This design was run with a modified .lib file in place of the original IHP SG13G2 PDK's. Gate delays, capacitances and power were changed (see the excerpt below), so these are not the results of the original IHP SG13G2. The PDK's .lef, .gds and wire RC files are unchanged.

===== src/rtl/prbs_check.sv =====
// Self-synchronising PRBS checker: per-bit error vector, lock
// tracking and a saturating count of error bits seen while locked.
module prbs_check #(
    parameter int unsigned           LFSR_WIDTH   = 31,
    parameter logic [LFSR_WIDTH-1:0] LFSR_POLY    = 31'h10000001,
    parameter bit                    REVERSE      = 1'b0,
    parameter int unsigned           DATA_WIDTH   = 64,
    parameter int unsigned           LOCK_COUNT   = 8,
    parameter int unsigned           UNLOCK_COUNT = 4,
    parameter int unsigned           COUNT_WIDTH  = 32
) (
    input  logic                   clk,
    input  logic                   rst,
    input  logic [DATA_WIDTH-1:0]  data_in,
    input  logic                   data_in_valid,
    input  logic                   err_count_clear,
    output logic [DATA_WIDTH-1:0]  err_out,
    output logic                   word_err,
    output logic                   locked,
    output logic [COUNT_WIDTH-1:0] bit_err_count
);

    localparam int unsigned PCW = $clog2(DATA_WIDTH + 1);
    localparam int unsigned SW  =
        ((COUNT_WIDTH > PCW) ? COUNT_WIDTH : PCW) + 1;

    typedef enum logic {
        UNLOCKED = 1'b0,
        LOCKED   = 1'b1
    } state_e;

    logic [LFSR_WIDTH-1:0]  hist_q, hist_d;
    logic [DATA_WIDTH-1:0]  err_q, err_d;
    logic                   word_err_q;
    logic                   v1_q;
    state_e                 state_q, state_d;
    logic [7:0]             good_q, good_d;
    logic [7:0]             bad_q, bad_d;
    logic [COUNT_WIDTH-1:0] cnt_q, cnt_d;
    logic [PCW-1:0]         pop;
    logic [SW-1:0]          sum;

    // hist bit k-1 is the received bit k positions back in time
    always_comb begin
        logic [LFSR_WIDTH-1:0] sh;
        logic                  b;
        logic                  fb;
        int                    idx;
        sh    = hist_q;
        err_d = '0;
        for (int t = 0; t < DATA_WIDTH; t++) begin
            idx = REVERSE ? t : int'(DATA_WIDTH) - 1 - t;
            b   = data_in[idx];
            fb  = sh[LFSR_WIDTH-1];
            for (int j = 1; j < LFSR_WIDTH; j++) begin
                if (LFSR_POLY[j]) begin
                    fb = fb ^ sh[j-1];
                end
            end
            err_d[idx] = b ^ fb;
            sh = {sh[LFSR_WIDTH-2:0], b};
        end
        hist_d = sh;
    end

    always_ff @(posedge clk) begin
        if (rst) begin
            hist_q     <= '0;
            err_q      <= '0;
            word_err_q <= 1'b0;
            v1_q       <= 1'b0;
        end else begin
            if (data_in_valid) begin
                hist_q <= hist_d;
                err_q  <= err_d;
            end
            word_err_q <= data_in_valid && (err_d != '0);
            v1_q       <= data_in_valid;
        end
    end

    always_ff @(posedge clk) begin
        if (rst) begin
            state_q <= UNLOCKED;
            good_q  <= '0;
            bad_q   <= '0;
        end else begin
            state_q <= state_d;
            good_q  <= good_d;
            bad_q   <= bad_d;
        end
    end

    always_comb begin
        state_d = state_q;
        good_d  = good_q;
        bad_d   = bad_q;
        if (v1_q) begin
            unique case (state_q)
                UNLOCKED: begin
                    if (word_err_q) begin
                        good_d = '0;
                    end else if ({1'b0, good_q} + 9'd1 ==
                                 9'(LOCK_COUNT)) begin
                        state_d = LOCKED;
                        good_d  = '0;
                        bad_d   = '0;
                    end else begin
                        good_d = good_q + 8'd1;
                    end
                end
                LOCKED: begin
                    if (!word_err_q) begin
                        bad_d = '0;
                    end else if ({1'b0, bad_q} + 9'd1 ==
                                 9'(UNLOCK_COUNT)) begin
                        state_d = UNLOCKED;
                        good_d  = '0;
                        bad_d   = '0;
                    end else begin
                        bad_d = bad_q + 8'd1;
                    end
                end
            endcase
        end
    end

    always_comb begin
        locked = (state_q == LOCKED);
    end

    // clear beats a same-edge increment; the sum saturates at all-ones
    always_comb begin
        pop = '0;
        for (int i = 0; i < DATA_WIDTH; i++) begin
            pop = pop + PCW'(err_q[i]);
        end
        sum   = SW'(cnt_q) + SW'(pop);
        cnt_d = cnt_q;
        if (err_count_clear) begin
            cnt_d = '0;
        end else if (v1_q && (state_q == LOCKED)) begin
            if (sum > SW'({COUNT_WIDTH{1'b1}})) begin
                cnt_d = '1;
            end else begin
                cnt_d = sum[COUNT_WIDTH-1:0];
            end
        end
    end

    always_ff @(posedge clk) begin
        if (rst) begin
            cnt_q <= '0;
        end else begin
            cnt_q <= cnt_d;
        end
    end

    assign err_out       = err_q;
    assign word_err      = word_err_q;
    assign bit_err_count = cnt_q;

endmodule


===== config.mk =====
export PLATFORM = ihp-sg13g2
export DESIGN_NAME = prbs_check
export DESIGN_NICKNAME = d
export VERILOG_FILES = /design/src/rtl/prbs_check.sv
export SDC_FILE = /design/constraint.sdc
export NUM_CORES = 1
export LEC_CHECK = 0
export BUFFER_PORTS_ARGS = -buffer_cell sg13g2_buf_2
export CORE_MARGIN = 20
export CORE_UTILIZATION = 30
export CTS_CLUSTER_SIZE = 6
export DETAILED_ROUTE_END_ITERATION = 10
export LIB_FILES = /design/modified/sg13g2_stdcell_typ_1p20V_25C.lib
export SLEW_MARGIN = 20
export SYNTH_ARGS = -nofsm -noshare
export SYNTH_HDL_FRONTEND = slang
export SYNTH_SLANG_ARGS = --single-unit

===== constraint.sdc =====
create_clock -name clk -period 4.1 [get_ports clk]
set_clock_uncertainty 0.05 [all_clocks]
set_input_delay 0.205 -clock clk [delete_from_list [all_inputs] [get_ports clk]]
set_output_delay 0.205 -clock clk [all_outputs]
set_load 0.03 [all_outputs]

===== ihp-sg13g2_excerpts/config.mk =====
# Some lines of ihp-sg13g2/config.mk
# The design's config.mk overrides what is set with ?=.
export DONT_USE_CELLS += \
sg13g2_lgcp_1 \
sg13g2_sighold \
sg13g2_slgcp_1 \
sg13g2_dfrbp_2
export IO_PLACER_V ?= Metal2
export IO_PLACER_H ?= Metal3
export CORE_MARGIN ?= 17.5
export PLACE_DENSITY ?= 0.65
export MIN_ROUTING_LAYER    ?= Metal2
export MAX_ROUTING_LAYER    ?= Metal5

===== ihp-sg13g2_excerpts/tech.lef =====
# Some lines of ihp-sg13g2/lef/sg13g2_tech.lef
LAYER Metal1
  TYPE ROUTING ;
  DIRECTION HORIZONTAL ;
  PITCH 0.42 ;
  WIDTH 0.16 ;
END Metal1
LAYER Metal2
  TYPE ROUTING ;
  DIRECTION VERTICAL ;
  PITCH 0.48 ;
  WIDTH 0.20 ;
END Metal2
LAYER Metal3
  TYPE ROUTING ;
  DIRECTION HORIZONTAL ;
  PITCH 0.42 ;
  WIDTH 0.20 ;
END Metal3
LAYER Metal4
  TYPE ROUTING ;
  DIRECTION VERTICAL ;
  PITCH 0.48 ;
  WIDTH 0.20 ;
END Metal4
LAYER Metal5
  TYPE ROUTING ;
  DIRECTION HORIZONTAL ;
  PITCH 0.42 ;
  WIDTH 0.20 ;
END Metal5
# Some lines of ihp-sg13g2/lef/sg13g2_stdcell.lef
SITE CoreSite
  CLASS CORE ;
  SIZE 0.48 BY 3.78 ;
END CoreSite

===== ihp-sg13g2_excerpts/setRC.tcl =====
# Some lines of ihp-sg13g2/setRC.tcl
# kohm/um and pF/um, for estimates until the routed wires are extracted.
set_layer_rc -layer Metal2 -resistance 2.53519E-03 -capacitance 1.69121E-04
set_layer_rc -layer Metal3 -resistance 1.54329E-03 -capacitance 1.82832E-04
set_layer_rc -layer Metal4 -resistance 6.31424E-04 -capacitance 1.66454E-04
set_layer_rc -layer Metal5 -resistance 6.84051E-04 -capacitance 8.57431E-05
set_wire_rc -signal -resistance 2.07259E-03 -capacitance 1.73072E-04
set_wire_rc -clock -resistance 2.48603E-03 -capacitance 1.44812E-04

===== ihp-sg13g2_excerpts/modified/cells.lib =====
/* modified .lib (not the original values) */
/* Excerpt of the modified library that the flow read. It holds, for a selection of cell families,
   the type with the most instances after synthesis of the first run. It also covers part of the
   worst setup path after layout of the first run. Some of that path's arcs have their delay table,
   with only the index points near the path's slews and loads. Where several tables fit an arc's
   edges, the slowest sets its delay; tables that set no delay on this path are left out. Further
   tables are examples, with their first few index points only. Other cells, attributes and tables
   are omitted. */
/* /design/modified/sg13g2_stdcell_typ_1p20V_25C.lib (modified) */
library (sg13g2_stdcell_typ_1p20V_25C) {
  delay_model : table_lookup;
  capacitive_load_unit (1,pf);
  leakage_power_unit : "1pW";
  time_unit : "1ns";
  voltage_unit : "1V";
  nom_voltage : 1.2;
  power_lut_template (POWER_7x7ds1) {
    variable_1 : input_transition_time;
    variable_2 : total_output_net_capacitance;
  }
  lu_table_template (TIMING_DELAY_7x7ds1) {
    variable_1 : input_net_transition;
    variable_2 : total_output_net_capacitance;
  }
  power_lut_template (passive_POWER_7x1ds1) {
    variable_1 : input_transition_time;
  }
  cell (sg13g2_a21oi_1) {
    area : 9.072;
    cell_leakage_power : 100.74;
    pin (Y) {
      direction : "output";
      function : "!((A1*A2)+B1)";
      internal_power () {
        related_pin : "B1";
        rise_power (POWER_7x7ds1) {
          index_1 ("0.0186, 0.0966, 0.174");
          index_2 ("0.001, 0.0234, 0.039");
          values ( \
            "0.00268983, 0.00322651, 0.003177", \
            "0.00261853, 0.00292801, 0.00298562", \
            "0.00280324, 0.0028362, 0.00290756" \
          );
        }
      }
    }
    pin (A1) {
      direction : "input";
      capacitance : 0.00253169;
    }
    pin (A2) {
      direction : "input";
      capacitance : 0.00256157;
    }
    pin (B1) {
      direction : "input";
      capacitance : 0.00241776;
    }
  }
  cell (sg13g2_a221oi_1) {
    area : 14.5152;
    pin (Y) {
      direction : "output";
      function : "!((A1*A2)+(B1*B2)+C1)";
      timing () {
        related_pin : "B2";
        timing_sense : negative_unate;
        timing_type : combinational;
        when : "(A1 * !A2 * B1 * !C1)";
        cell_rise (TIMING_DELAY_7x7ds1) {
          index_1 ("0.0186, 0.0966");
          index_2 ("0.001, 0.0234, 0.039");
          values ( \
            "0.0590348, 0.168795, 0.244284", \
            "0.0749469, 0.185675, 0.261347" \
          );
        }
      }
    }
    pin (A1) {
      direction : "input";
      capacitance : 0.0024919;
    }
    pin (A2) {
      direction : "input";
      capacitance : 0.00252207;
    }
    pin (B1) {
      direction : "input";
      capacitance : 0.00245661;
    }
    pin (B2) {
      direction : "input";
      capacitance : 0.0025373;
    }
    pin (C1) {
      direction : "input";
      capacitance : 0.00239896;
    }
  }
  cell (sg13g2_and2_1) {
    area : 9.072;
    cell_leakage_power : 214.672;
    pin (X) {
      direction : "output";
      function : "(A*B)";
    }
    pin (A) {
      direction : "input";
      capacitance : 0.00223745;
    }
    pin (B) {
      direction : "input";
      capacitance : 0.00223179;
    }
  }
  cell (sg13g2_and3_1) {
    area : 12.7008;
    pin (X) {
      direction : "output";
      function : "(A*B*C)";
      timing () {
        related_pin : "B";
        timing_sense : positive_unate;
        timing_type : combinational;
        cell_fall (TIMING_DELAY_7x7ds1) {
          index_1 ("0.174, 0.3294");
          index_2 ("0.0234, 0.039");
          values ( \
            "0.149727, 0.178001", \
            "0.180552, 0.208931" \
          );
        }
      }
    }
    pin (A) {
      direction : "input";
      capacitance : 0.00223143;
    }
    pin (B) {
      direction : "input";
      capacitance : 0.00221268;
    }
    pin (C) {
      direction : "input";
      capacitance : 0.00221978;
    }
  }
  cell (sg13g2_buf_1) {
    area : 7.2576;
    cell_leakage_power : 87.1504;
    pin (X) {
      direction : "output";
      function : "A";
      timing () {
        related_pin : "A";
        timing_sense : positive_unate;
        timing_type : combinational;
        cell_fall (TIMING_DELAY_7x7ds1) {
          index_1 ("0.0186, 0.0966, 0.174");
          index_2 ("0.001, 0.0234, 0.039");
          values ( \
            "0.0542792, 0.111128, 0.147057", \
            "0.0880457, 0.1464, 0.182398", \
            "0.108584, 0.168368, 0.204478" \
          );
        }
      }
    }
    pin (A) {
      direction : "input";
      capacitance : 0.00203705;
    }
  }
  cell (sg13g2_dfrbpq_1) {
    area : 48.9888;
    cell_leakage_power : 842.351;
    pin (Q) {
      direction : "output";
      function : "IQ";
      timing () {
        related_pin : "CLK";
        timing_sense : non_unate;
        timing_type : rising_edge;
        cell_rise (TIMING_DELAY_7x7ds1) {
          index_1 ("0.0186, 0.0966");
          index_2 ("0.0234, 0.039, 0.0648");
          values ( \
            "0.228203, 0.272818, 0.346844", \
            "0.267493, 0.312228, 0.385885" \
          );
        }
      }
    }
    pin (CLK) {
      direction : "input";
      capacitance : 0.00238192;
      internal_power () {
        rise_power (passive_POWER_7x1ds1) {
          index_1 ("0.0186, 0.0966, 0.174");
          values ( \
            "0.0184482, 0.017803, 0.0178471" \
          );
        }
      }
    }
    pin (D) {
      direction : "input";
      capacitance : 0.00122087;
    }
    pin (RESET_B) {
      direction : "input";
      capacitance : 0.00437453;
    }
    ff (IQ,IQN) {
      clear : "RESET_B'";
      clocked_on : "CLK";
      next_state : "D";
    }
  }
  cell (sg13g2_inv_1) {
    area : 5.4432;
    cell_leakage_power : 55.4428;
    pin (Y) {
      direction : "output";
      function : "!(A)";
      timing () {
        related_pin : "A";
        timing_sense : negative_unate;
        timing_type : combinational;
        cell_rise (TIMING_DELAY_7x7ds1) {
          index_1 ("0.0186, 0.0966, 0.174");
          index_2 ("0.001, 0.0234");
          values ( \
            "0.0172743, 0.0713134", \
            "0.0334601, 0.106998", \
            "0.0415458, 0.135265" \
          );
        }
      }
    }
    pin (A) {
      direction : "input";
      capacitance : 0.00226529;
    }
  }
  cell (sg13g2_mux2_1) {
    area : 18.144;
    cell_leakage_power : 347.338;
    pin (X) {
      direction : "output";
      function : "(!S*A0)+(S*A1)";
      timing () {
        related_pin : "S";
        timing_sense : positive_unate;
        timing_type : combinational;
        when : "(!A0 * A1)";
        cell_rise (TIMING_DELAY_7x7ds1) {
          index_1 ("0.0966, 0.174");
          index_2 ("0.001, 0.0234");
          values ( \
            "0.0873288, 0.141129", \
            "0.105271, 0.159922" \
          );
        }
      }
    }
    pin (A0) {
      direction : "input";
      capacitance : 0.00189077;
    }
    pin (A1) {
      direction : "input";
      capacitance : 0.00196153;
    }
    pin (S) {
      direction : "input";
      capacitance : 0.00343421;
    }
  }
  cell (sg13g2_nand2_1) {
    area : 7.2576;
    cell_leakage_power : 132.43;
    pin (Y) {
      direction : "output";
      function : "!(A*B)";
    }
    pin (A) {
      direction : "input";
      capacitance : 0.00210673;
    }
    pin (B) {
      direction : "input";
      capacitance : 0.00217403;
    }
  }
  cell (sg13g2_nand4_1) {
    area : 10.8864;
    pin (Y) {
      direction : "output";
      function : "!(A*B*C*D)";
      timing () {
        related_pin : "A";
        timing_sense : negative_unate;
        timing_type : combinational;
        cell_fall (TIMING_DELAY_7x7ds1) {
          index_1 ("0.0186, 0.0966");
          index_2 ("0.001, 0.0234");
          values ( \
            "0.0451423, 0.186606", \
            "0.0657942, 0.212906" \
          );
        }
      }
    }
    pin (A) {
      direction : "input";
      capacitance : 0.00209585;
    }
    pin (B) {
      direction : "input";
      capacitance : 0.00219755;
    }
    pin (C) {
      direction : "input";
      capacitance : 0.00221122;
    }
    pin (D) {
      direction : "input";
      capacitance : 0.00218952;
    }
  }
  cell (sg13g2_nor2_1) {
    area : 7.2576;
    cell_leakage_power : 67.168;
    pin (Y) {
      direction : "output";
      function : "!(A+B)";
    }
    pin (A) {
      direction : "input";
      capacitance : 0.00270621;
    }
    pin (B) {
      direction : "input";
      capacitance : 0.00259796;
    }
  }
  cell (sg13g2_nor3_1) {
    area : 9.072;
    pin (Y) {
      direction : "output";
      function : "!(A+B+C)";
      timing () {
        related_pin : "C";
        timing_sense : negative_unate;
        timing_type : combinational;
        cell_rise (TIMING_DELAY_7x7ds1) {
          index_1 ("0.0186, 0.0966");
          index_2 ("0.001, 0.0234");
          values ( \
            "0.0335317, 0.156101", \
            "0.0487561, 0.174045" \
          );
        }
      }
    }
    pin (A) {
      direction : "input";
      capacitance : 0.00267977;
    }
    pin (B) {
      direction : "input";
      capacitance : 0.00268981;
    }
    pin (C) {
      direction : "input";
      capacitance : 0.0025799;
    }
  }
  cell (sg13g2_o21ai_1) {
    area : 9.072;
    cell_leakage_power : 148.169;
    pin (Y) {
      direction : "output";
      function : "!((A1+A2)*B1)";
      timing () {
        related_pin : "A1";
        timing_sense : negative_unate;
        timing_type : combinational;
        cell_rise (TIMING_DELAY_7x7ds1) {
          index_1 ("0.0186, 0.0966");
          index_2 ("0.001, 0.0234");
          values ( \
            "0.0441154, 0.147594", \
            "0.0629299, 0.168981" \
          );
        }
      }
    }
    pin (A1) {
      direction : "input";
      capacitance : 0.00330412;
    }
    pin (A2) {
      direction : "input";
      capacitance : 0.00327379;
    }
    pin (B1) {
      direction : "input";
      capacitance : 0.00314544;
    }
  }
  cell (sg13g2_or2_1) {
    area : 9.072;
    cell_leakage_power : 130.98;
    pin (X) {
      direction : "output";
      function : "(A+B)";
    }
    pin (A) {
      direction : "input";
      capacitance : 0.00209844;
    }
    pin (B) {
      direction : "input";
      capacitance : 0.00195255;
    }
  }
  cell (sg13g2_or3_1) {
    area : 12.7008;
    pin (X) {
      direction : "output";
      function : "(A+B+C)";
      timing () {
        related_pin : "A";
        timing_sense : positive_unate;
        timing_type : combinational;
        cell_rise (TIMING_DELAY_7x7ds1) {
          index_1 ("0.0966, 0.174, 0.3294");
          index_2 ("0.001, 0.0234");
          values ( \
            "0.0569387, 0.0936776", \
            "0.0719491, 0.109278", \
            "0.0939848, 0.132702" \
          );
        }
      }
    }
    pin (A) {
      direction : "input";
      capacitance : 0.0022051;
    }
    pin (B) {
      direction : "input";
      capacitance : 0.00214849;
    }
    pin (C) {
      direction : "input";
      capacitance : 0.00204262;
    }
  }
  cell (sg13g2_tiehi) {
    area : 7.2576;
    cell_leakage_power : 54.5821;
    pin (L_HI) {
      direction : "output";
      function : "1";
    }
  }
  cell (sg13g2_xnor2_1) {
    area : 14.5152;
    cell_leakage_power : 149.971;
    pin (Y) {
      direction : "output";
      function : "!(A^B)";
      timing () {
        related_pin : "B";
        timing_sense : positive_unate;
        timing_type : combinational;
        when : "A";
        cell_fall (TIMING_DELAY_7x7ds1) {
          index_1 ("0.0966, 0.174");
          index_2 ("0.001, 0.0234, 0.039");
          values ( \
            "0.0977205, 0.185764, 0.245775", \
            "0.117263, 0.206394, 0.266385" \
          );
        }
      }
      internal_power () {
        related_pin : "B";
        rise_power (POWER_7x7ds1) {
          index_1 ("0.0186, 0.0966");
          index_2 ("0.001, 0.0234");
          values ( \
            "0.00922741, 0.00918906", \
            "0.00883627, 0.00901914" \
          );
        }
      }
    }
    pin (A) {
      direction : "input";
      capacitance : 0.00511583;
    }
    pin (B) {
      direction : "input";
      capacitance : 0.00463036;
    }
  }
}

The following results are with the modified .lib, not the original.
# [Word level (Yosys, flattened, before mapping)]
# Index checks and enable logic that the tools add are counted.
[word_totals] register_bits=146
[classes] n_addsub=68 reduce_logical=6 n_bitwise=129 n_mux=16 n_lt_le_gt_ge=1 n_eq_ne=6
[ops] op="7-bit by 1-bit adder with 7-bit output" n=57
[ops] op="1-bit bitwise XOR" n=128
[ops] op="8-bit two-way mux" n=8
[ops] op="64-bit nonzero test" n=1
[ops] op="32-bit by 7-bit adder with 33-bit output" n=1
[ops] op="33-bit by 32-bit > comparator with 1-bit output, second input constant" n=1
[ops] op="32-bit two-way mux" n=1
[ops] op="8-bit case mux with 2 select lines" n=2
[ops] op="8-bit by 1-bit adder with 9-bit output, second input constant" n=2
[ops] op="8-bit by 1-bit adder with 8-bit output, second input constant" n=2
[ops] op="9-bit by 3-bit equality test with 1-bit output, second input constant" n=1
[ops] op="9-bit by 4-bit equality test with 1-bit output, second input constant" n=1
[ops] op="6-bit by 1-bit adder with 7-bit output" n=1
[ops] op="5-bit by 1-bit adder with 6-bit output" n=1
[ops] op="2-bit != test, second input constant" n=3
[ops] op="3-bit AND reduction" n=2
[ops] op="4-bit by 1-bit adder with 5-bit output" n=1
[ops] op="3-bit by 1-bit adder with 4-bit output" n=1
[ops] op="1-bit two-way mux" n=4
[ops] op="2-bit by 1-bit adder with 3-bit output" n=1
[ops] op="1-bit by 1-bit adder with 2-bit output" n=1
[ops] op="1-bit logical AND" n=2
[ops] op="2-bit by 1-bit != test with 1-bit output, second input constant" n=1
[ops] op="1-bit case mux with 2 select lines" n=1
[ops] op="other kinds (2)" n=2

# [Depth between registers and ports, before layout]
# Gate-level depths: netlist of the first run.
[depth] depth_word=66 depth_mapped=26 ltp_nobuf=18

# [Worst setup path before layout of the first run]
# No wires, ideal clock.
[synth_path] path_type="register to register" start="reg err_q[25] (netlist: err_out[25])" end="reg cnt_q[25] (netlist: bit_err_count[25])" arrival_ns=2.587 period_less_slack_ns=2.766 stages_incl_launch_ff=26 required_time_ns=3.922 path_buffers=7 setup_ns=0.128 slack_ns=1.334 path_cell_list="dfrbpq_1 -> buf_8 -> xnor2_1 -> xnor2_1 -> buf_8 -> xnor2_1 -> or3_1 -> nand3_1 -> buf_4 -> xnor2_1 -> xnor2_1 -> xor2_1 -> mux2_1 -> nand4_1 -> xor2_1 -> mux2_1 -> a21o_1 -> buf_4 -> nand4_1 -> nand4_1 -> buf_2 -> and3_1 -> buf_8 -> buf_16 -> nand3_1 -> a221oi_1"
[synth_via] elab_chain_len=42
[synth_lines] element="start, declared" line="33" rtl="logic [DATA_WIDTH-1:0] err_q, err_d;"
[synth_lines] element="start signal, assigned" line="75" rtl="err_q <= err_d;"
[synth_lines] element="7-bit by 1-bit adder with 7-bit output * (39 in a row)" line="136" rtl="pop = pop + PCW'(err_q[i]);"
[synth_lines] element="32-bit by 7-bit adder with 33-bit output *" line="138" rtl="sum = SW'(cnt_q) + SW'(pop);"
[synth_lines] element="33-bit by 32-bit > comparator with 1-bit output" line="143" rtl="if (sum > SW'({COUNT_WIDTH{1'b1}})) begin"
[synth_lines] element="32-bit two-way mux *" line="143"
[synth_lines] element="end signal, assigned" line="155" rtl="cnt_q <= cnt_d;"
[synth_lines] element="end, declared" line="39" rtl="logic [COUNT_WIDTH-1:0] cnt_q, cnt_d;"
# Mark *: on every way between the ends. The rest lies on a longest branch, timed or not.
# A chain may end at the register's enable or synchronous reset.

# [Worst setup path in the final report of the first run]
[layout_path] start="reg err_q[25] (netlist: err_out[25])" end="reg cnt_q[28] (netlist: bit_err_count[28])"
# Same word-level chain as after synthesis.

# [Cells and area after synthesis of the first run, for the excerpt's cell types]
[synth_cells_by_type] cell_type="xnor2_1" n=206 total_area_um2=2990.1
[synth_cells_by_type] cell_type="a21oi_1" n=161 total_area_um2=1460.6
[synth_cells_by_type] cell_type="nand2_1" n=149 total_area_um2=1081.4
[synth_cells_by_type] cell_type="dfrbpq_1" n=146 total_area_um2=7152.4
[synth_cells_by_type] cell_type="nor2_1" n=146 total_area_um2=1059.6
[synth_cells_by_type] cell_type="buf_1" n=89 total_area_um2=645.9
[synth_cells_by_type] cell_type="o21ai_1" n=76 total_area_um2=689.5
[synth_cells_by_type] cell_type="inv_1" n=36 total_area_um2=196.0
[synth_cells_by_type] cell_type="nor3_1" n=32 total_area_um2=290.3
[synth_cells_by_type] cell_type="and2_1" n=29 total_area_um2=263.1
[synth_cells_by_type] cell_type="nand4_1" n=28 total_area_um2=304.8
[synth_cells_by_type] cell_type="a221oi_1" n=21 total_area_um2=304.8
[synth_cells_by_type] cell_type="or2_1" n=17 total_area_um2=154.2
[synth_cells_by_type] cell_type="mux2_1" n=13 total_area_um2=235.9
[synth_cells_by_type] cell_type="and3_1" n=13 total_area_um2=165.1
[synth_cells_by_type] cell_type="or3_1" n=10 total_area_um2=127.0
[synth_cells_by_type] cell_type="tiehi" n=1 total_area_um2=7.3
[synth_cells_by_type] cell_type="other types (15)" n=266 total_area_um2=2984.0
[synth_cells_by_type] cell_type="total" n=1439 total_area_um2=20111.9

# [Worst setup path after layout of the first run, arc by arc]
# Extracted parasitics: loads include the wires, and delays are computed at the effective capacitance, not at the whole load.
[layout_launch] path_type="register to register" launch_clock_arrival_ns=0.3682
[layout_path_arcs] cell_type="dfrbpq_1" arc="CLK -> Q" edge_in_out="rise -> rise" wire_delay_in_ns=0.0000 input_transition_ns=0.0252 output_load_pF=0.0301 arc_delay_ns=0.2507 t_out_ns=0.6188
[layout_path_arcs] cell_type="xnor2_1" arc="B -> Y" edge_in_out="rise -> rise" wire_delay_in_ns=0.0002 input_transition_ns=0.1315 output_load_pF=0.0120 arc_delay_ns=0.1470 t_out_ns=0.7661
[layout_path_arcs] cell_type="xnor2_1" arc="B -> Y" edge_in_out="rise -> rise" wire_delay_in_ns=0.0001 input_transition_ns=0.1284 output_load_pF=0.0329 arc_delay_ns=0.2680 t_out_ns=1.0342
[layout_path_arcs] cell_type="xnor2_1" arc="A -> Y" edge_in_out="rise -> rise" wire_delay_in_ns=0.0006 input_transition_ns=0.2764 output_load_pF=0.0228 arc_delay_ns=0.2580 t_out_ns=1.2927
[layout_path_arcs] cell_type="or3_1" arc="A -> X" edge_in_out="rise -> rise" wire_delay_in_ns=0.0002 input_transition_ns=0.2185 output_load_pF=0.0034 arc_delay_ns=0.0822 t_out_ns=1.3751
[layout_path_arcs] cell_type="nand3_1" arc="A -> Y" edge_in_out="rise -> fall" wire_delay_in_ns=0.0000 input_transition_ns=0.0172 output_load_pF=0.0207 arc_delay_ns=0.1289 t_out_ns=1.5041
[layout_path_arcs] cell_type="xnor2_1" arc="B -> Y" edge_in_out="fall -> fall" wire_delay_in_ns=0.0003 input_transition_ns=0.1486 output_load_pF=0.0052 arc_delay_ns=0.1274 t_out_ns=1.6318
[layout_path_arcs] cell_type="xnor2_1" arc="B -> Y" edge_in_out="fall -> rise" wire_delay_in_ns=0.0000 input_transition_ns=0.0567 output_load_pF=0.0102 arc_delay_ns=0.1104 t_out_ns=1.7421
[layout_path_arcs] cell_type="xor2_1" arc="B -> X" edge_in_out="rise -> rise" wire_delay_in_ns=0.0001 input_transition_ns=0.1098 output_load_pF=0.0158 arc_delay_ns=0.1842 t_out_ns=1.9265
[layout_path_arcs] cell_type="mux2_1" arc="S -> X" edge_in_out="rise -> rise" wire_delay_in_ns=0.0002 input_transition_ns=0.1453 output_load_pF=0.0033 arc_delay_ns=0.1042 t_out_ns=2.0308
[layout_path_arcs] cell_type="nand4_1" arc="A -> Y" edge_in_out="rise -> fall" wire_delay_in_ns=0.0000 input_transition_ns=0.0254 output_load_pF=0.0144 arc_delay_ns=0.1316 t_out_ns=2.1624
[layout_path_arcs] cell_type="xor2_1" arc="A -> X" edge_in_out="fall -> rise" wire_delay_in_ns=0.0002 input_transition_ns=0.1470 output_load_pF=0.0146 arc_delay_ns=0.1743 t_out_ns=2.3368
[layout_path_arcs] cell_type="mux2_1" arc="S -> X" edge_in_out="rise -> fall" wire_delay_in_ns=0.0002 input_transition_ns=0.1411 output_load_pF=0.0080 arc_delay_ns=0.1576 t_out_ns=2.4946
[layout_path_arcs] cell_type="a221oi_1" arc="B2 -> Y" edge_in_out="fall -> rise" wire_delay_in_ns=0.0001 input_transition_ns=0.0370 output_load_pF=0.0051 arc_delay_ns=0.0829 t_out_ns=2.5776
[layout_path_arcs] cell_type="nand2b_1" arc="A_N -> Y" edge_in_out="rise -> rise" wire_delay_in_ns=0.0000 input_transition_ns=0.0720 output_load_pF=0.0067 arc_delay_ns=0.0725 t_out_ns=2.6501
[layout_path_arcs] cell_type="nand4_1" arc="C -> Y" edge_in_out="rise -> fall" wire_delay_in_ns=0.0001 input_transition_ns=0.0376 output_load_pF=0.0255 arc_delay_ns=0.2217 t_out_ns=2.8719
[layout_path_arcs] cell_type="and3_1" arc="B -> X" edge_in_out="fall -> fall" wire_delay_in_ns=0.0008 input_transition_ns=0.2383 output_load_pF=0.0299 arc_delay_ns=0.1740 t_out_ns=3.0467
[layout_path_arcs] cell_type="buf_1" arc="A -> X" edge_in_out="fall -> fall" wire_delay_in_ns=0.0006 input_transition_ns=0.0808 output_load_pF=0.0208 arc_delay_ns=0.1324 t_out_ns=3.1796
[layout_path_arcs] cell_type="buf_1" arc="A -> X" edge_in_out="fall -> fall" wire_delay_in_ns=0.0002 input_transition_ns=0.0754 output_load_pF=0.0310 arc_delay_ns=0.1540 t_out_ns=3.3338
[layout_path_arcs] cell_type="and4_1" arc="B -> X" edge_in_out="fall -> fall" wire_delay_in_ns=0.0006 input_transition_ns=0.1051 output_load_pF=0.0046 arc_delay_ns=0.0951 t_out_ns=3.4295
[layout_path_arcs] cell_type="nor3_1" arc="C -> Y" edge_in_out="fall -> rise" wire_delay_in_ns=0.0000 input_transition_ns=0.0230 output_load_pF=0.0033 arc_delay_ns=0.0470 t_out_ns=3.4766
[layout_path_end] arrival_ns=3.4766 required_time_ns=4.2937 slack_ns=0.8171

The following results are with the modified .lib, not the original.
==> qor.yml, run 1 <==
synthesis:
  yosys.area.top_type_share_pct: 35.6
  synth_most_common_cell: "xnor2_1"
  synthTopCellsByCount: "xnor2_1, a21oi_1, nand2_1"
  ys_warn_count: 1
  syn_avg_cell_area_sq_um: 14.0
  syn_inst: 1439
  synth_top_cell_by_area: "dfrbpq_1"
  synth_cell_types: 32
  yosysSeqAreaShare_pct: 35.6
  yosys-top-cells-area: "dfrbpq_1, xnor2_1, a21oi_1, nand2_1, nor2_1"
  synth-main-ff-cell: "dfrbpq_1"
  ys_seq_elements: 146
  syn-cell-area_sq_um: 20100
grt:
  grt_remaining_overflow: 0
  grt_pass1_wl_um: 78000
  grt_use_total_pct: 7.62
  grt_max_degree: 17
  first_global_vias: 10800
  antenna_found_initial: 0
setup_path:
  cp_num_buf_inv: 2
  crit_type: "flop to flop"
  r2r-end: "bit_err_count[28]$_SDFFE_PP0P_"
  critPathRequiredTime_ps: 4290
  reg2reg_slack_ps: 820
  worstPathArrival_ps: 3480
  crit_end: "bit_err_count[28]$_SDFFE_PP0P_"
  worst_path_max_delay_cell: "xnor2_1"
  timing.rr.start: "err_out[25]$_SDFFE_PP0P_"
  end_kind: "flop"
  crit_top_cell: "xnor2_1"
  critPathTopFamily: "XOR/XNOR gates"
  cp_cell_sequence: "xnor2_1, xnor2_1, xnor2_1, or3_1, nand3_1, xnor2_1, xnor2_1, xor2_1, mux2_1, nand4_1, xor2_1, mux2_1, a221oi_1, nand2b_1, nand4_1, and3_1, buf_1, buf_1, and4_1, nor3_1"
  ff2ff_path_depth: 20
  start_kind: "flop"
  slowest_delay_ps: 270
  path_depth: 20
  worst-path-max-fanout: 8
  startpoint: "err_out[25]$_SDFFE_PP0P_"
final_layout:
  fin_area_sq_um: 24400
  layout-drive-gt1-share_pct: 12.7
  final_cells: 1810
  fin_nets: 1866
  area_growth_pct: 21.6
  postLayoutCoreUtil_pct: 37.3
  n_fill_cell: 4210
  antenna_cells: 0
timing:
  period_share_pct: 80.1
  setup_viol: 0
  hold_viol: 0
  fin_ws_ps: 817
  drv_slew: 0
  drv_fanout: 1
  rsz0062_at_grt: "false"
  fmax_mhz: 305
  fin_crit_ps: 3280
  setup-tns-final_ps: 0
  slew_headroom_pct: 89.0
  tightestPinTransition_ps: 276
routing:
  dr.pass1.iters: 4
  drcViolationCount: 0
  drtIter0Drc: 739
  routed_wl_um: 52400
  routed_via_density: 5.96
  ant_nets: 0
  wl_per_cell_um: 28.9
  num_vias: 10800
placed_design:
  dpl_cell_area_sq_um: 22200
  place_inst: 1711
  dp_slack_ps: 877
  port_buffers: 165
  detailed_place_hpwl_um: 43600
  gp_congestion: 0.537
die:
  core-area_sq_um: 65500
  rows: 67
  start_util_pct: 30.7
  die_h_um: 299
  die_x_um: 299
  taps: 0
  io_pins: 166
  dieArea_sq_um: 89400
job:
  drv_cap: 0
worst_hold_path:
  worstHoldPathType: "input port to flop"
  min_path_cells: 4
run_status:
  status: "finished with violations"
  violations: "fanout limit"
cts:
  h-tree-depth: 5
  cts_setup_buffers: 0
  cts_buffers: 49
  clock-sinks: 146
  cts_tree: "done"
  cts_root_buf: "buf_8"
  cts.clk_slew.worst_paths_ps: 30
  clk_latency_ps: 370
  clock_path_buffers: 3
power:
  leakage_nw: 2570
  peakVddDrop_uv: 14600
  p_per_area_nw_per_um2: 331
[layout make-up]
| type | instances | area, sq um | area share (%) |
|---|---|---|---|
| multi-input combinational | 1150 | 11800 | 48.4 |
| sequential | 146 | 7150 | 29.3 |
| timing repair buffer | 269 | 2580 | 10.5 |
| clock buffer | 63 | 1630 | 6.67 |
| tie | 146 | 1060 | 4.33 |
| inverter | 36 | 196 | 0.801 |
[sequential cells by signal, indices dropped and copies added, names as in the netlist]
register       cells
bad_q              8
hist_q            31
bit_err_count     32
v1_q               1
good_q             8
word_err           1
locked             1
err_out           64
[stage by stage]
step           power, mW  hold WS, ps
3_3_place_gp        6.03          201
5_1_grt             8.45         8.05
4_1_cts             8.08         8.48
6_report            8.09         41.7
3_5_place_dp        6.10          209
2_1_floorplan       5.77          199
[worst register-to-register path, stage by stage (launching register included)]
cell and delay (ps):
dfrbpq_1 250, xnor2_1 150, xnor2_1 270, xnor2_1 260, or3_1 80, nand3_1 130
xnor2_1 130, xnor2_1 110, xor2_1 180, mux2_1 100, nand4_1 130, xor2_1 170
mux2_1 160, a221oi_1 80, nand2b_1 70, nand4_1 220, and3_1 170, buf_1 130
buf_1 150, and4_1 100, nor3_1 50
[worst min path at each step]
stage / from / end / slack [ps]
floorplan: bad_q[7]$_SDFFE_PP0P_ / bad_q[7]$_SDFFE_PP0P_ / 200
detailed placement: bit_err_count[12]$_SDFFE_PP0P_ / bit_err_count[12]$_SDFFE_PP0P_ / 210
global route: data_in[62] / err_out[31]$_SDFFE_PP0P_ / 8
CTS: data_in[62] / err_out[31]$_SDFFE_PP0P_ / 8
finish: data_in[62] / err_out[31]$_SDFFE_PP0P_ / 40
global placement: bit_err_count[12]$_SDFFE_PP0P_ / bit_err_count[12]$_SDFFE_PP0P_ / 200
[cell usage in the layout (no fill, tap or decap)]
cell type,count
a21o_1,13
a21oi_1,161
a221oi_1,21
a22oi_1,19
and2_1,29
and3_1,13
and4_1,13
buf_1,68
buf_16,16
buf_2,179
buf_8,33
dfrbpq_1,146
dlygate4sd3_1,36
inv_1,36
mux2_1,13
nand2_1,149
nand2b_1,32
nand2b_2,1
nand3_1,38
nand3b_1,6
nand4_1,28
nor2_1,146
nor2b_1,62
nor3_1,32
nor4_1,24
o21ai_1,76
or2_1,17
or3_1,10
or4_1,10
tiehi,146
xnor2_1,206
xor2_1,31
[what timing repair did]
action | in CTS | in global routing
hold buffers | 36 | 0
endpoints found under the hold margin | 42 | 0
resized for setup | 0 | 0
[routing by layer]
| layer | track usage (%) | routed length (um) | up-vias |
|---|---|---|---|
| Metal1 | - | - | 5560 |
| Metal2 | 19.2 | 27700 | 4990 |
| Metal3 | 11.9 | 23100 | 236 |
| Metal4 | 0.154 | 1600 | 2 |
| Metal5 | 0 | 5 | - |
[power by group]
group          switching, mW  internal (mW)
combinational           1.39           1.32
sequential            0.0634           3.36
clock                  0.488           1.46
[cell families (layout without fill, tap and decap cells)]
kind of cell	after synthesis	count (layout)	synth area share (%)
other cells	1	146	0.0361
simple gates	610	610	26.5
flops	146	146	35.6
compound gates	290	290	14.1
buf+inv	142	368	5.58
xor+xnor	237	237	17.1
mux	13	13	1.17
Note: power is estimated with default switching activity, not from simulation.
==> inputs of run 2 (changes only) <==
Clock period 4.1 ns to 2.7 ns, I/O delays scaled along.
The following results are with the modified .lib, not the original.
==> qor.yml, run 2 (synthesis gave the netlist of run 1 again) <==
run_status:
  status: "finished with violations"
  violations: "fanout limit"
placed_design:
  dp_slack_ps: -71.0  # -948 ps
  port_buffers: 165  # unchanged
  gp_congestion: 0.547  # +1.9%
  place_inst: 1742  # +1.8%
  detailed_place_hpwl_um: 43800  # +0.62%
timing:
  fin_ws_ps: 24.7  # -792 ps
  tightestPinTransition_ps: 279  # +2.29 ps
  slew_headroom_pct: 88.9  # -0.091 points
  hold_viol: 0  # unchanged
  hold_ws_ps: 29.8  # -11.9 ps
  fmax_mhz: 374  # +23%
  rsz0062_at_grt: "true"
  fin_crit_ps: 2680  # -608 ps
  drv_fanout: 1  # unchanged
  period_share_pct: 99.1  # +19 points
  setup_viol: 0  # unchanged
  drv_slew: 0  # unchanged
setup_path:
  r2r-end: "bit_err_count[27]$_SDFFE_PP0P_"
  reg2reg_slack_ps: 20  # -790 ps
  crit_type: "flop to flop"
  timing.rr.start: "err_out[31]$_SDFFE_PP0P_"
  start_kind: "flop"
  startpoint: "err_out[31]$_SDFFE_PP0P_"
  ff2ff_path_depth: 22  # +10%
  worst-path-max-fanout: 8  # unchanged
  end_kind: "flop"
  worstPathArrival_ps: 2880  # -600 ps
  critPathRequiredTime_ps: 2900  # -1390 ps
final_layout:
  n_fill_cell: 4243  # +0.78%
  final_cells: 1881  # +3.9%
  largest_reg_flops: 64  # unchanged
  mostFrequentLayoutCells: "xnor2_1, buf_2, a21oi_1"
  mostFrequentLayoutCell: "xnor2_1"
  layout-drive-gt1-share_pct: 14.4  # +1.8 points
  fin_nets: 1937  # +3.8%
  postLayoutCoreUtil_pct: 38.5  # +1.2 points
  area_growth_pct: 25.5
  antenna_cells: 0  # unchanged
cts:
  clk_latency_ps: 380  # about the same
  cts_buffers: 49  # unchanged
  h-tree-depth: 5  # unchanged
  clock-sinks: 146  # unchanged
  cts_tree: "done"
  cts_root_buf: "buf_8"
  cts.clk_slew.worst_paths_ps: 30  # about the same
  clock_path_buffers: 3  # unchanged
grt:
  grt_pass1_wl_um: 78000  # about the same
  antenna_found_initial: 0  # unchanged
  grt_max_degree: 17  # unchanged
  first_global_vias: 10900  # +1.4%
  grt_remaining_overflow: 0  # unchanged
  grt_use_total_pct: 7.66  # +0.044 points
power:
  p_per_area_nw_per_um2: 504  # +52%
  power_mw: 12.7  # +57%
  leakage_nw: 2520  # -1.9%
  peakVddDrop_uv: 25900  # +77%
die:
  io_pins: 166  # unchanged
  start_util_pct: 30.7  # unchanged
  die_h_um: 299  # unchanged
  core-area_sq_um: 65500  # unchanged
  dieArea_sq_um: 89400  # unchanged
  die_x_um: 299  # unchanged
  taps: 0  # unchanged
  rows: 67  # unchanged
routing:
  wl_metal2_um: 27700  # about the same
  dr.pass1.iters: 5  # +1
  num_vias: 11100  # +2.8%
  wl_per_cell_um: 28.3  # -2.2%
  routed_via_density: 5.90  # -1.1%
  drcViolationCount: 0  # unchanged
  routed_wl_um: 53300  # +1.7%
  drtIter0Drc: 759  # +2.7%
  wl_metal3_um: 23000  # -0.63%
  wl_metal4_um: 2580  # +62%
  top_layer_used: "Metal5"
  ant_nets: 0  # unchanged
worst_hold_path:
  whs_endpoint: "err_out[25]$_SDFFE_PP0P_"
  worstHoldPathType: "input port to flop"
  min_path_cells: 4  # unchanged
  hold_start: "data_in[53]"
job:
  drv_cap: 0  # unchanged
[run 2: what timing repair did]
| item | CTS | global route |
|---|---|---|
| setup buffers | 11 | 25 |
| pin swaps | 10 | 59 |
| gates resized for setup | 4 | 38 |
| setup endpoints to repair | 18 | 32 |
| hold buffers | 41 | 0 |
| hold endpoints to repair | 66 | 0 |
[run 2: where the power goes]
group	internal, mW	switching [mW]
Combinational	2.37	2.19
Clock	2.22	0.740
Sequential	5.10	0.0876
[run 2: worst max path at each step]
stage,to,slack (ps)
global placement,bit_err_count[30]$_SDFFE_PP0P_,20
floorplan,bit_err_count[25]$_SDFFE_PP0P_,2
global route,bit_err_count[13]$_SDFFE_PP0P_,-180
finish,bit_err_count[27]$_SDFFE_PP0P_,20
detailed placement,bit_err_count[30]$_SDFFE_PP0P_,-70
CTS,bit_err_count[28]$_SDFFE_PP0P_,1
[run 2: layout make-up]
class | instances | area [sq um] | area share, %
clock buffers | 63 | 1630 | 6.46
inverters | 36 | 196 | 0.776
multi-input cells | 1150 | 12000 | 47.4
flip-flops and latches | 146 | 7160 | 28.4
tie cells | 146 | 1060 | 4.20
repair buffers | 340 | 3230 | 12.8
[run 2: stage by stage]
stage                     setup TNS [ps]  instance area, sq um
after detailed placement            -636                 22500
after CTS                              0                 24900
final                                  0                 25200
after global placement                 0                 22500
after global routing               -4190                 25200
after floorplan                        0                 21200
[run 2: layer usage]
| metal | track usage (%) | vias up |
|---|---|---|
| Metal2 | 19.1 | 5044 |
| Metal3 | 12.0 | 336 |
| Metal4 | 0.384 | 4 |
| Metal1 | - | 5706 |
| Metal5 | 0 | - |
[run 2: worst max-delay path: stages (launching register included)]
cell and delay (ps):
dfrbpq_1 180, buf_1 120, o21ai_1 100, nand4_1 120, a21oi_1 60, nand2b_1 70, xnor2_1 150, xnor2_1 130
xnor2_1 130, xor2_1 200, buf_1 110, nand3_1 50, nand4_1 60, xor2_1 160, mux2_1 160, a221oi_1 80
nand2b_1 70, nand4_1 160, and3_2 170, buf_8 100, buf_1 80, a21oi_2 40, nor3_2 20
==> inputs of run 3 (changes only) <==
Settings changed: MAX_ROUTING_LAYER from default to Metal4.
The following results are with the modified .lib, not the original.
==> qor.yml, run 3 (synthesis gave the netlist of run 1 again) <==
power:
  seqPwrFrac_pct: 40.8  # about the same
  internal_power_mw: 9.69  # about the same
  p_clk_share_pct: 23.3  # about the same
  p_switching_mw: 3.04  # +0.66%
  p_per_area_nw_per_um2: 504  # about the same
  leakage_nw: 2520  # about the same
  power_mw: 12.7  # +0.15%
  peakVddDrop_uv: 26500  # +2.4%
  p_sw_share_pct: 23.8  # +0.12 points
  comb_power_share_pct: 35.9  # about the same
timing:
  slew_headroom_pct: 87.9  # -1.0 points
  tightestPinTransition_ps: 304  # +25.4 ps
  drv_fanout: 1  # unchanged
  period_share_pct: 99.8  # +0.70 points
  setup-tns-final_ps: 0  # unchanged
  fmax_mhz: 371  # -0.70%
  setup_viol: 0  # unchanged
  fin_ws_ps: 5.90  # -18.8 ps
  drv_slew: 0  # unchanged
  hold_viol: 0  # unchanged
  fin_crit_ps: 2690  # +18.8 ps
  rsz0062_at_grt: "true"
setup_path:
  reg2reg_slack_ps: 6  # -20 ps
  worst-path-max-fanout: 8  # unchanged
  start_kind: "flop"
  cp_cell_sequence: "buf_1, o21ai_1, nand4_1, a21oi_1, nand2b_1, xnor2_1, xnor2_1, xnor2_1, xor2_1, xnor2_1, xnor2_1, a221oi_1, xnor2_1, xor2_1, a22oi_1, or4_1, and3_2, buf_8, buf_1, a21oi_2, nor3_2"
  crit_top_cell: "xnor2_1"
  ff2ff_path_depth: 21  # -4.5%
  crit_type: "flop to flop"
  timing.rr.start: "err_out[31]$_SDFFE_PP0P_"
  startpoint: "err_out[31]$_SDFFE_PP0P_"
  crit_end: "bit_err_count[27]$_SDFFE_PP0P_"
  slowest_delay_ps: 200  # about the same
  end_kind: "flop"
  worstPathArrival_ps: 2900  # +20 ps
  critPathRequiredTime_ps: 2900  # about the same
  worst_path_max_delay_cell: "xor2_1"
  r2r-end: "bit_err_count[27]$_SDFFE_PP0P_"
placed_design:
  gp_congestion: 0.681  # +25%
  dp_slack_ps: -71.0  # unchanged
  port_buffers: 165  # unchanged
  detailed_place_hpwl_um: 43800  # unchanged
routing:
  num_vias: 11100  # +0.081%
  ant_nets: 0  # unchanged
  routed_via_density: 5.90  # about the same
  dr.pass1.iters: 7  # +2
  drcViolationCount: 0  # unchanged
  routed_wl_um: 53400  # +0.26%
  drtIter0Drc: 766  # +0.92%
  wl_per_cell_um: 28.4  # +0.20%
cts:
  cts_buffers: 49  # unchanged
  cts_tree: "done"
  cts.clk_slew.worst_paths_ps: 30  # about the same
  cts_root_buf: "buf_8"
  h-tree-depth: 5  # unchanged
  clk_latency_ps: 380  # about the same
  clock_path_buffers: 3  # unchanged
  clock-sinks: 146  # unchanged
die:
  rows: 67  # unchanged
  die_h_um: 299  # unchanged
  dieArea_sq_um: 89400  # unchanged
  io_pins: 166  # unchanged
  core-area_sq_um: 65500  # unchanged
  taps: 0  # unchanged
  start_util_pct: 30.7  # unchanged
  die_x_um: 299  # unchanged
final_layout:
  mostFrequentLayoutCells: "xnor2_1, buf_2, a21oi_1"
  n_fill_cell: 4242  # -0.024%
  layout-drive-gt1-share_pct: 14.5  # +0.045 points
  area_growth_pct: 25.6  # about the same
  mostFrequentLayoutCell: "xnor2_1"
  largest_reg_flops: 64  # unchanged
  antenna_cells: 0  # unchanged
  fin_nets: 1938  # +0.052%
run_status:
  status: "finished with violations"
  violations: "fanout limit"
grt:
  antenna_found_initial: 0  # unchanged
  grt_max_degree: 17  # unchanged
  grt_use_total_pct: 10.6  # +3.0 points
  grt_pass1_wl_um: 78200  # +0.35%
  first_global_vias: 11000  # +0.64%
  grt_remaining_overflow: 0  # unchanged
worst_hold_path:
  worstHoldPathType: "input port to flop"
job:
  drv_cap: 0  # unchanged
-- run 3: cell types whose count changed in the layout (fill, tap and decap cells not counted), sizes merged --
cell	delta
buf	+1
-- run 3: worst min-delay path by stage --
stage / from / to / slack [ps] / cells after the start
detailed placement: bit_err_count[12]$_SDFFE_PP0P_ / bit_err_count[12]$_SDFFE_PP0P_ / 210 / 2
floorplan: data_in[20] / hist_q[20]$_SDFFE_PP0P_ / 160 / 2
global route: data_in[53] / err_out[22]$_SDFFE_PP0P_ / 7 / 4
global placement: bit_err_count[14]$_SDFFE_PP0P_ / bit_err_count[14]$_SDFFE_PP0P_ / 200 / 2
finish: data_in[53] / err_out[22]$_SDFFE_PP0P_ / 30 / 4
CTS: data_in[53] / err_out[22]$_SDFFE_PP0P_ / 10 / 4
-- run 3: area by class of cell --
type	count	area [sq um]	share of cell area (%)
Inverter	36	196	0.776
Tie cell	146	1060	4.19
Clock buffer	63	1630	6.46
Sequential cell	146	7160	28.3
Timing Repair Buffer	341	3240	12.8
Multi-Input combinational cell	1150	12000	47.4
-- run 3: metrics by stage --
| stage | utilization (%) | cell area, sq um | cells | hold WS (ps) |
|---|---|---|---|---|
| CTS | 37.9 | 24900 | 1857 | 11.9 |
| detailed placement | 34.3 | 22500 | 1742 | 205 |
| global placement | 34.3 | 22500 | 1742 | 204 |
| finish | 38.6 | 25300 | 1882 | 25.3 |
| floorplan | - | 21200 | 1584 | 161 |
| global route | 38.6 | 25300 | 1882 | 7.13 |
-- run 3: worst max-delay path, delay by kind of cell (launching register included) --
family                 cells  cell delay, ps
XOR/XNOR                   8            1190
AND/OR/NAND/NOR            5             470
AO/OA/AOI/OAI              5             390
buffers and inverters      3             300
flip-flops                 1             180
-- run 3: power groups by stage --
stage                     Combinational [mW]  Clock [mW]  Sequential, mW
after floorplan                         3.50           0            5.26
after global placement                  3.98           0            5.23
after detailed placement                4.07           0            5.23
after CTS                               4.27        2.99            5.19
after global routing                    4.99        3.10            5.20
final                                   4.58        2.97            5.19
-- run 3: timing repair --
action,in CTS,in global routing
pin swaps,10,59
cloned,0,0
hold buffers,41,0
endpoints found under the hold margin,66,0
endpoints found under the setup margin,18,32
gates resized for setup,4,39
setup buffers,11,26
-- run 3: metal layers --
metal	share of wire, %	track usage (%)	routed length, um
Metal5	0	-	0
Metal4	5.8	0.639	3090
Metal3	43	12.0	23000
Metal2	51	18.9	27300
